[config.mk]
export PLATFORM = ihp-sg13g2
export DESIGN_NAME = edusoc_data_arbiter
export DESIGN_NICKNAME = d
export VERILOG_FILES = /design/src/rtl/edusoc_pkg.sv /design/src/rtl/edusoc_bus_watchdog.sv /design/src/rtl/edusoc_data_arbiter.sv
export SDC_FILE = /design/constraint.sdc
export NUM_CORES = 1
export LEC_CHECK = 0
export BUFFER_PORTS_ARGS = -buffer_cell sg13g2_buf_1
export CAP_MARGIN = 20
export CORE_UTILIZATION = 38
export DETAILED_ROUTE_END_ITERATION = 10
export HOLD_SLACK_MARGIN = 0.15
export PLACE_DENSITY = 0.94
export SYNTH_ARGS = -nofsm -noshare
export SYNTH_HDL_FRONTEND = slang
export SYNTH_SLANG_ARGS = --single-unit
[constraint.sdc]
create_clock -name CPU_CLK -period 1.2 [get_ports CPU_CLK]
set_input_delay 0.24 -clock CPU_CLK [delete_from_list [all_inputs] [get_ports CPU_CLK]]
set_output_delay 0.24 -clock CPU_CLK [all_outputs]
set_load 0.02 [all_outputs]
[src/rtl/edusoc_pkg.sv]
// Shared EduSoC definitions: data-arbiter state encoding and the error read-data pattern.
package edusoc_pkg;

    typedef logic state_t;

    localparam state_t ST_IDLE = 1'b0;
    localparam state_t ST_BUSY = 1'b1;

    localparam logic [31:0] ERR_RDATA = 32'hDEAD_BEEF;

endpackage

[src/rtl/edusoc_bus_watchdog.sv]
// Saturating bus watchdog: counts enabled cycles since the last clear and flags
// when the count has reached TIMEOUT.
module edusoc_bus_watchdog #(
    parameter int TIMEOUT = 255
) (
    input  logic clk,
    input  logic rst,
    input  logic clr,
    input  logic en,
    output logic expired
);

    localparam int CNT_W = (TIMEOUT < 1) ? 1 : $clog2(TIMEOUT + 1);
    localparam logic [CNT_W-1:0] CNT_MAX = CNT_W'(TIMEOUT);

    logic [CNT_W-1:0] cnt;

    always_ff @(posedge clk) begin
        if (rst || clr) begin
            cnt <= '0;
        end else if (en && (cnt != CNT_MAX)) begin
            cnt <= cnt + CNT_W'(1);
        end
    end

    assign expired = (cnt == CNT_MAX);

endmodule

[src/rtl/edusoc_data_arbiter.sv]
// Two-master round-robin arbiter for the EduSoC data port, with a watchdog that
// force-completes any transaction the slave never answers.
module edusoc_data_arbiter
    import edusoc_pkg::*;
#(
    parameter int ADDR_WIDTH = 32,
    parameter int DATA_WIDTH = 32,
    parameter int TIMEOUT    = 255
) (
    input  logic                    CPU_CLK,
    input  logic                    CPU_RES,

    input  logic                    M0_REQ,
    input  logic                    M0_WE,
    input  logic [DATA_WIDTH/8-1:0] M0_BE,
    input  logic [ADDR_WIDTH-1:0]   M0_ADDR,
    input  logic [DATA_WIDTH-1:0]   M0_WDATA,
    output logic                    M0_VALID,
    output logic [DATA_WIDTH-1:0]   M0_RDATA,

    input  logic                    M1_REQ,
    input  logic                    M1_WE,
    input  logic [DATA_WIDTH/8-1:0] M1_BE,
    input  logic [ADDR_WIDTH-1:0]   M1_ADDR,
    input  logic [DATA_WIDTH-1:0]   M1_WDATA,
    output logic                    M1_VALID,
    output logic [DATA_WIDTH-1:0]   M1_RDATA,

    output logic                    S_REQ,
    output logic                    S_WE,
    output logic [DATA_WIDTH/8-1:0] S_BE,
    output logic [ADDR_WIDTH-1:0]   S_ADDR,
    output logic [DATA_WIDTH-1:0]   S_WDATA,
    input  logic                    S_VALID,
    input  logic [DATA_WIDTH-1:0]   S_RDATA,

    output logic                    TIMEOUT_ERR,
    output logic                    GRANT
);

    localparam int BE_W = DATA_WIDTH / 8;

    state_t state;
    logic   gnt;
    logic   last_gnt;
    logic   busy;
    logic   expired;
    logic   done;
    logic   pick;
    logic [DATA_WIDTH-1:0] cpl_rdata;

    assign busy = (state == ST_BUSY);

    // On a tie the master that was not served last wins; otherwise the sole requester.
    assign pick = (M0_REQ && M1_REQ) ? ~last_gnt : M1_REQ;

    assign done = busy && (S_VALID || expired);

    always_ff @(posedge CPU_CLK) begin
        if (CPU_RES) begin
            state    <= ST_IDLE;
            gnt      <= 1'b0;
            last_gnt <= 1'b1;
        end else begin
            case (state)
                ST_IDLE: begin
                    if (M0_REQ || M1_REQ) begin
                        gnt   <= pick;
                        state <= ST_BUSY;
                    end
                end
                default: begin
                    if (done) begin
                        last_gnt <= gnt;
                        state    <= ST_IDLE;
                    end
                end
            endcase
        end
    end

    // Counter is held clear throughout IDLE so it always starts at zero on entry to BUSY.
    edusoc_bus_watchdog #(
        .TIMEOUT (TIMEOUT)
    ) u_watchdog (
        .clk     (CPU_CLK),
        .rst     (CPU_RES),
        .clr     (!busy),
        .en      (busy && !S_VALID),
        .expired (expired)
    );

    assign S_REQ   = busy;
    assign S_WE    = busy && (gnt ? M1_WE : M0_WE);
    assign S_BE    = busy ? (gnt ? M1_BE : M0_BE) : '0;
    assign S_ADDR  = busy ? (gnt ? M1_ADDR : M0_ADDR) : '0;
    assign S_WDATA = busy ? (gnt ? M1_WDATA : M0_WDATA) : '0;

    // Real slave data wins over a simultaneous watchdog expiry.
    assign cpl_rdata   = S_VALID ? S_RDATA : DATA_WIDTH'(ERR_RDATA);
    assign TIMEOUT_ERR = busy && !S_VALID && expired;

    assign M0_VALID = done && !gnt;
    assign M1_VALID = done && gnt;
    assign M0_RDATA = M0_VALID ? cpl_rdata : '0;
    assign M1_RDATA = M1_VALID ? cpl_rdata : '0;

    assign GRANT = busy && gnt;

    logic unused_be_w;
    assign unused_be_w = (BE_W == 0);

endmodule

# After elaboration in Yosys (flattened, before gate mapping)
# Cells that the tools add are included.
[op_classes] addsub=1 multipliers=0 n_div=0 n_lt_le_gt_ge=0 n_eq_ne=2 n_shift=0 muxes=14 bitwise=2 reduce_logical=17
[op_table] operator="32-bit 2-to-1 mux" n=7
[op_table] operator="1-bit logical AND" n=9
[op_table] operator="8-bit by 1-bit adder with 8-bit output, second input constant" n=1
[op_table] operator="8-bit == test, second input constant" n=1
[op_table] operator="4-bit 2-to-1 mux" n=2
[op_table] operator="8-bit != test, second input constant" n=1
[op_table] operator="1-bit 2-to-1 mux" n=5
[op_table] operator="2-bit AND reduction" n=2
[op_table] operator="1-bit logical NOT" n=3
[op_table] operator="1-bit logical OR" n=3
[op_table] operator="1-bit inverter" n=2
[word_totals] ff_bits=11 latchBits=0 ram_bits=0 rom_bits=0 inputBits=175 output_inout_bits=138 word_cells=40 memories=0

# Depth between registers and ports, before layout
# Gate-level depths: netlist (run 1).
[logic_depth] word_depth=5 ltp_mapped=6 depth_no_buf=4

# Hierarchy
# A second synthesis (run 1) with hierarchy kept.
[unflattened] hier_cells=414 area_unflattened_um2=4421.7
[modules_own_cells] mod="edusoc_data_arbiter" instances=1 cells_each=365 area_each_um2=3619.7 seq_area_each_um2=147.0
[modules_own_cells] mod="edusoc_bus_watchdog" instances=1 cells_each=49 area_each_um2=802.0 seq_area_each_um2=391.9

# Least setup slack after synthesis (run 1)
# OpenSTA, ideal clock, no wires.
[synth_path] kind="register to output" from="register u_watchdog.cnt[1]" to="output port M0_RDATA[15]" t_arrival_ns=0.942 required_ns=0.960 path_slack_ns=0.018 stages_incl_launch_ff=7 path_buffers=2 cell_sequence="dfrbpq_1 buf_8 nand4_1 nor3_2 buf_8 a21oi_2 nor2_1"
[synth_via] elab_chain_len=5
[synth_rtl] element="start, declared" line="edusoc_bus_watchdog.sv:16" text="logic [CNT_W-1:0] cnt;"
[synth_rtl] element="start signal, assigned" line="edusoc_bus_watchdog.sv:22" text="cnt <= cnt + CNT_W'(1);"
[synth_rtl] element="8-bit == test" line="edusoc_bus_watchdog.sv:26" text="assign expired = (cnt == CNT_MAX);"
[synth_rtl] element="1-bit logical OR" line="edusoc_data_arbiter.sv:57" text="assign done = busy && (S_VALID || expired);"
[synth_rtl] element="1-bit logical AND" line="edusoc_data_arbiter.sv:57"
[synth_rtl] element="1-bit logical AND" line="edusoc_data_arbiter.sv:103" text="assign M0_VALID = done && !gnt;"
[synth_rtl] element="32-bit 2-to-1 mux" line="edusoc_data_arbiter.sv:105" text="assign M0_RDATA = M0_VALID ? cpl_rdata : '0;"
[synth_rtl] element="end, declared" line="edusoc_data_arbiter.sv:19" text="output logic [DATA_WIDTH-1:0] M0_RDATA,"
# No other way between the ends.

# Final worst setup path (run 1)
[layout_path] from="register u_watchdog.cnt[7]" to="output port M0_RDATA[30]"
# The elaborated chain is that of the path after synthesis.

==> results of run 1 <==
## per-layer routing
layer | track usage, % | vias up | wire (um)
Metal1 | - | 1900 | -
Metal5 | 0 | - | 211
Metal2 | 40.79 | 2404 | 14550
Metal4 | 2.927 | 26 | 5154
Metal3 | 17.74 | 646 | 10950
## cell families (layout without fill, tap and decap cells)
logic type             count (synthesis)  count (layout)  share of synthesized area [%]
AND/OR/NAND/NOR                      187             187                          36.82
multiplexers                          72              72                          30.61
flip-flops                            11              11                          12.63
XOR/XNOR                               1               1                         0.3401
buffers and inverters                 36             413                          9.481
other                                  1              11                         0.1701
AO/OA/AOI/OAI                         34              34                          9.948
## worst min path at each step
stage | cells after the start | slack [ns] | from | to
after floorplan | 2 | 0.29 | u_watchdog.cnt[7] | u_watchdog.cnt[7]
after global placement | 2 | 0.37 | last_gnt | last_gnt
after detailed placement | 2 | 0.38 | last_gnt | last_gnt
after CTS | 2 | 0.29 | CPU_RES | gnt
after global routing | 2 | 0.33 | CPU_RES | S_REQ
final | 2 | 0.32 | CPU_RES | gnt
## metrics by stage
step	hold slack, ns	utilization (%)	area, um2
3_5_place_dp	0.3798	64.60	6962
2_1_floorplan	0.2906	-	4340
3_3_place_gp	0.3673	64.60	6962
5_1_grt	0.3260	88.47	9535
4_1_cts	0.2884	72.51	7815
6_report	0.3193	88.47	9535
## where the power goes
group          internal, W  switching, W
combinational     0.000845      0.000676
sequential        0.000504    0.00000844
clock            0.0000948     0.0000924
total              0.00144      0.000777
## layout by cell type, fill, tap and decap left out, drive strengths merged
master  synthesis  routed
nor2           75      75
dfrbpq         11      11
nand3           1       1
nor2b           5       5
and4            3       3
xnor2           1       1
o21ai           3       3
buf            33     409
a21oi          29      29
a221oi          1       1
tiehi           1      11
nand4           3       3
nand3b          2       2
nor3            6       6
and2           72      72
a22oi           1       1
nand2b          5       5
inv             3       4
mux2           72      72
nand2          15      15
## sequential cells by signal, indices dropped and copies added (netlist names)
name,flops
gnt,1
last_gnt,1
u_watchdog.cnt,8
S_REQ,1
## worst max-delay path, cell delays in order, from the launching register on
cell,delay [ns]
sg13g2_dfrbpq_1,0.20
sg13g2_nand4_1,0.18
sg13g2_nor3_2,0.20
sg13g2_buf_8,0.14
sg13g2_buf_1,0.08
sg13g2_a21oi_2,0.05
sg13g2_nor2_2,0.12
sg13g2_buf_8,0.11
## area by class of cell
type	count	area [um2]
Timing Repair Buffer	406	5249
Multi-Input combinational cell	294	3594
Fill cell	221	1243
Sequential cell	11	546.1
Tie cell	11	79.83
Clock buffer	3	43.55
Inverter	3	16.33
Clock inverter	1	5.443
## synthesized netlist by cell type (2+ instances only)
cell / count / share of area, %
sg13g2_dfrbpq_1: 11 / 13
sg13g2_mux2_1: 72 / 31
sg13g2_nor2_1: 75 / 13
sg13g2_nand4_1: 3 / 0.77
sg13g2_nor3_1: 5 / 1.1
sg13g2_inv_1: 3 / 0.38
sg13g2_nor2b_1: 5 / 1.1
sg13g2_buf_4: 2 / 0.68
sg13g2_buf_8: 8 / 4.4
sg13g2_and2_1: 72 / 15
sg13g2_and4_1: 2 / 0.68
sg13g2_nand2_1: 15 / 2.6
sg13g2_o21ai_1: 3 / 0.64
sg13g2_nand2b_1: 5 / 1.1
sg13g2_buf_2: 2 / 0.43
sg13g2_nand3b_1: 2 / 0.60
sg13g2_buf_1: 21 / 3.6
sg13g2_a21oi_1: 9 / 1.9
sg13g2_a21oi_2: 20 / 6.8
## what timing repair did
item,CTS,global route
pin swaps,19,17
gates resized for setup,152,215
endpoints found under the setup margin,119,124
hold buffers,0,0
setup buffers,12,20
endpoints found under the hold margin,0,0
gates cloned,0,0
==> impl_metrics.ini, run 1 <==
[finish]
finish.net_count = 905
syn_to_final_growth_pct = 123.4
finalNonFillerCells = 729
drive_above_1_share_pct = 40.19
num_antenna_cells = 0

[synth]
syn-instance-count = 342
synth_cell_types = 26
ys_ff_latch = 11
ys.flop_type = sg13g2_dfrbpq_1
yosysWarningCount = 1
synth_area_um2 = 4267
synth_seq_area_share_pct = 12.63
syn-mean-instance-area_um2 = 12.48

[timing]
maxSlewHeadroom_pct = 89.37
maxClockFrequency_mhz = 667.7
fin_tns_setup_ns = -16.11
grt_setup_unrepaired = true
fanout_violations = 0
hold_viol_final = 0
worst_clock_skew_ns = 0.007298
fin_crit_sh_pct = 124.8
fin_crit_ns = 1.498
worst_pin_slew_ns = 0.2665
finalMaxSlewViolations = 0
setup_violations = 113
timing.final.ws_setup_ns = -0.2977

[floorplan]
row_count = 27
die_height_um = 141.0
die_area_um2 = 19870
tapCellCount = 0
ioPinCount = 313
initial_core_util_pct = 39.60
core_region_um2 = 10780
die_width_um = 141.0

[placed_design]
routabilityCongestion = 0.5391
hpwlAfterDp_mm = 18.18
dpl_worst_slack_ns = -0.05900
io_buffer_count = 312
post_place_cells = 695

[run_status]
run_status = complete, but fails checks
violations = negative setup slack

[power]
static-leakage-power_nw = 243.1
p_per_area_nw_per_um2 = 232.9
power_w = 0.002221
worst_ir_drop_vdd_mv = 3.789

[worst_setup_path]
critPathArrivalTime_ns = 1.26
setup.worst_path.end = M0_RDATA[30]
timing.critical_path.fanout_max = 8
timing.critical_path.required_ns = 0.96
r2r_setup_slack_ns = -0.06
critPathLaunch = u_watchdog.cnt[7]
r2r_cells = 7
endpoint_kind = output port
crit_type = register to output port
rr_endpoint = u_watchdog.cnt[7]
critical_path.startpoint_type = register
r2r_start = u_watchdog.cnt[1]

[hold_path]
holdCritPathClass = input port to register

[detailed_routing]
drt-initial-drc-count = 623
post_detailed_route_drc_marker_count = 0
viasPerCell = 6.826
dr_total_vias = 4976
drt_first_pass_iters = 5
wirelength_mm = 30.86
wl_per_cell_um = 42.34
drtAntennaViolNets = 0

[global_routing]
number_of_global_route_vias_before_repair = 3735
grt_pass1_wl_mm = 31.67
grt_antenna_before_repair = 0
pin_count_of_the_biggest_net_entering_global_routing = 9
all_layer_global_routing_usage_pct = 14.56
grt_remaining_overflow = 0

[clocking]
worst_skew_pair.late_latency_ns = 0.18
clkTransAtPathRegs_ns = 0.04
cts-buffers-inserted = 3
cts.sinks = 11
tritoncts = built
cts_root_buf = sg13g2_buf_4
cts_htree_levels = 1
cts-root-to-sink-buffers = 2

[job]
max-cap-violations = 0
Note: power is estimated with default switching activity, not from simulation.
==> run 2: changes to the inputs <==
==> constraint.sdc (replaced) <==
create_clock -name CPU_CLK -period 1.5 [get_ports CPU_CLK]
set_input_delay 0.3 -clock CPU_CLK [delete_from_list [all_inputs] [get_ports CPU_CLK]]
set_output_delay 0.3 -clock CPU_CLK [all_outputs]
set_load 0.02 [all_outputs]
==> run 2 against run 1 <==
  * The flow still finishes with violations (negative setup slack)
  * Die area is the same
  * Worst setup slack gained 0.29 ns
  * Wire length fell by 31%
  * Clock power shrank 25%
  * Largest power group unchanged
==> impl_metrics.ini, run 2 (synthesis gave the netlist of run 1 again) <==
[floorplan]
die_area_um2 = 19870
die_height_um = 141.0
core_region_um2 = 10780
initial_core_util_pct = 39.60
die_width_um = 141.0
row_count = 27
tapCellCount = 0
ioPinCount = 313

[detailed_routing]
viasPerCell = 5.585
wirelength_mm = 21.21
dr_total_vias = 3932
drtAntennaViolNets = 0
drt_first_pass_iters = 4
wl_per_cell_um = 30.13
post_detailed_route_drc_marker_count = 0
drt-initial-drc-count = 340

[clocking]
cts_htree_levels = 1
cts-buffers-inserted = 3
cts-root-to-sink-buffers = 2
worst_skew_pair.late_latency_ns = 0.17
cts_root_buf = sg13g2_buf_4
clkTransAtPathRegs_ns = 0.04
cts.sinks = 11
tritoncts = built

[global_routing]
grt_antenna_before_repair = 0
grt_pass1_wl_mm = 27.76
grt_remaining_overflow = 0
pin_count_of_the_biggest_net_entering_global_routing = 9
all_layer_global_routing_usage_pct = 12.58
number_of_global_route_vias_before_repair = 3425

[finish]
num_antenna_cells = 0
layout.core_utilization_pct = 70.27
layout_commonest_cell = sg13g2_buf_1
number_of_flip_flops_under_the_largest_register_name = 8
finish.net_count = 880
n_fill_cell = 508
syn_to_final_growth_pct = 77.47
regMostFlops = u_watchdog.cnt
layout_common_cells = sg13g2_buf_1 (306), sg13g2_mux2_1 (72), sg13g2_and2_1 (72), sg13g2_buf_2 (43), sg13g2_nor2_2 (39)
drive_above_1_share_pct = 21.45
final_area_um2 = 7573

[worst_setup_path]
timing.critical_path.required_ns = 1.20
critPathArrivalTime_ns = 1.21
endpoint_kind = output port
timing.critical_path.fanout_max = 8
crit_type = register to output port
critical_path.startpoint_type = register

[timing]
worst_pin_slew_ns = 0.2434
finalMaxSlewViolations = 0
grt_setup_unrepaired = true
fin_crit_sh_pct = 100.8
fanout_violations = 0
maxClockFrequency_mhz = 661.5
fin_tns_setup_ns = -0.03421
maxSlewHeadroom_pct = 90.29
fin_crit_ns = 1.512
timing.final.ws_setup_ns = -0.01166
setup_violations = 4
worst_clock_skew_ns = 0.002673
hold_viol_final = 0

[run_status]
violations = negative setup slack
run_status = complete, but fails checks

[placed_design]
place_area_um2 = 6646
io_buffer_count = 312
hpwlAfterDp_mm = 17.55
routabilityCongestion = 0.5484

[power]
static-leakage-power_nw = 267.9
worst_ir_drop_vdd_mv = 2.230
p_per_area_nw_per_um2 = 174.7

[job]
max-cap-violations = 0

[hold_path]
holdCritPathClass = register to register
[run 2: cell count changes in the layout (fill, tap and decap cells not counted), sizes merged]
| cell | previous run | this run |
|---|---|---|
| buf | 409 | 384 |
[run 2: path summary, 6_finish.rpt]
kind | slack (ns) | from | endpoint | cells past startpoint
worst max-delay path | -0.01 | u_watchdog.cnt[3] | M0_RDATA[16] | 8
worst min-delay path | 0.32 | u_watchdog.cnt[7] | u_watchdog.cnt[7] | 2
worst max register to register | 0.03 | u_watchdog.cnt[3] | u_watchdog.cnt[4] | 13
worst min register to register | 0.32 | u_watchdog.cnt[7] | u_watchdog.cnt[7] | 2
[run 2: where the power goes]
group	internal, W	total [W]	switching, W
sequential	0.000404	0.000410	0.00000554
clock	0.0000755	0.000140	0.0000648
combinational	0.000370	0.000773	0.000403
[run 2: layout make-up]
| cell class | instances | area (um2) | share of cell area [%] |
|---|---|---|---|
| Sequential cell | 11 | 553.4 | 7.307 |
| Clock buffer | 3 | 43.55 | 0.5750 |
| Inverter | 3 | 16.33 | 0.2156 |
| Multi-Input combinational cell | 294 | 3480 | 45.95 |
| Tie cell | 11 | 79.83 | 1.054 |
| Clock inverter | 1 | 5.443 | 0.07187 |
| Timing Repair Buffer | 381 | 3395 | 44.83 |
[run 2: worst max-delay path: stages, from the launching register on]
cell and delay (ns):
sg13g2_dfrbpq_2 0.20, sg13g2_nand4_1 0.16, sg13g2_buf_2 0.12, sg13g2_nor3_2 0.09, sg13g2_buf_8 0.13, sg13g2_buf_16 0.09, sg13g2_a21oi_2 0.05, sg13g2_nor2_2 0.10
sg13g2_buf_8 0.10
[run 2: per-layer routing]
layer | part of all wire, % | global-route usage, % | routed length, um
Metal4 | 7.2 | 0.3512 | 1527
Metal5 | 0 | 0 | 0
Metal2 | 57 | 37.32 | 12190
Metal3 | 35 | 15.38 | 7488
[run 2: what timing repair did]
| item | in CTS | in global routing |
|---|---|---|
| gates resized for setup | 22 | 122 |
| setup buffers | 11 | 10 |
| endpoints found under the setup margin | 69 | 108 |
| hold buffers | 0 | 0 |
| endpoints found under the hold margin | 0 | 0 |
| pin swaps | 3 | 24 |
[run 2: per-stage QoR]
stage	total power, W	cells	worst slack [ns]	hold WS [ns]
2_1_floorplan	0.0008472	352	0.2574	0.2906
3_3_place_gp	0.001083	679	0.1347	0.3090
3_5_place_dp	0.001110	679	0.08799	0.3255
4_1_cts	0.001260	694	0.0001876	0.3205
5_1_grt	0.001393	704	-0.07232	0.3336
6_report	0.001323	704	-0.01166	0.3192
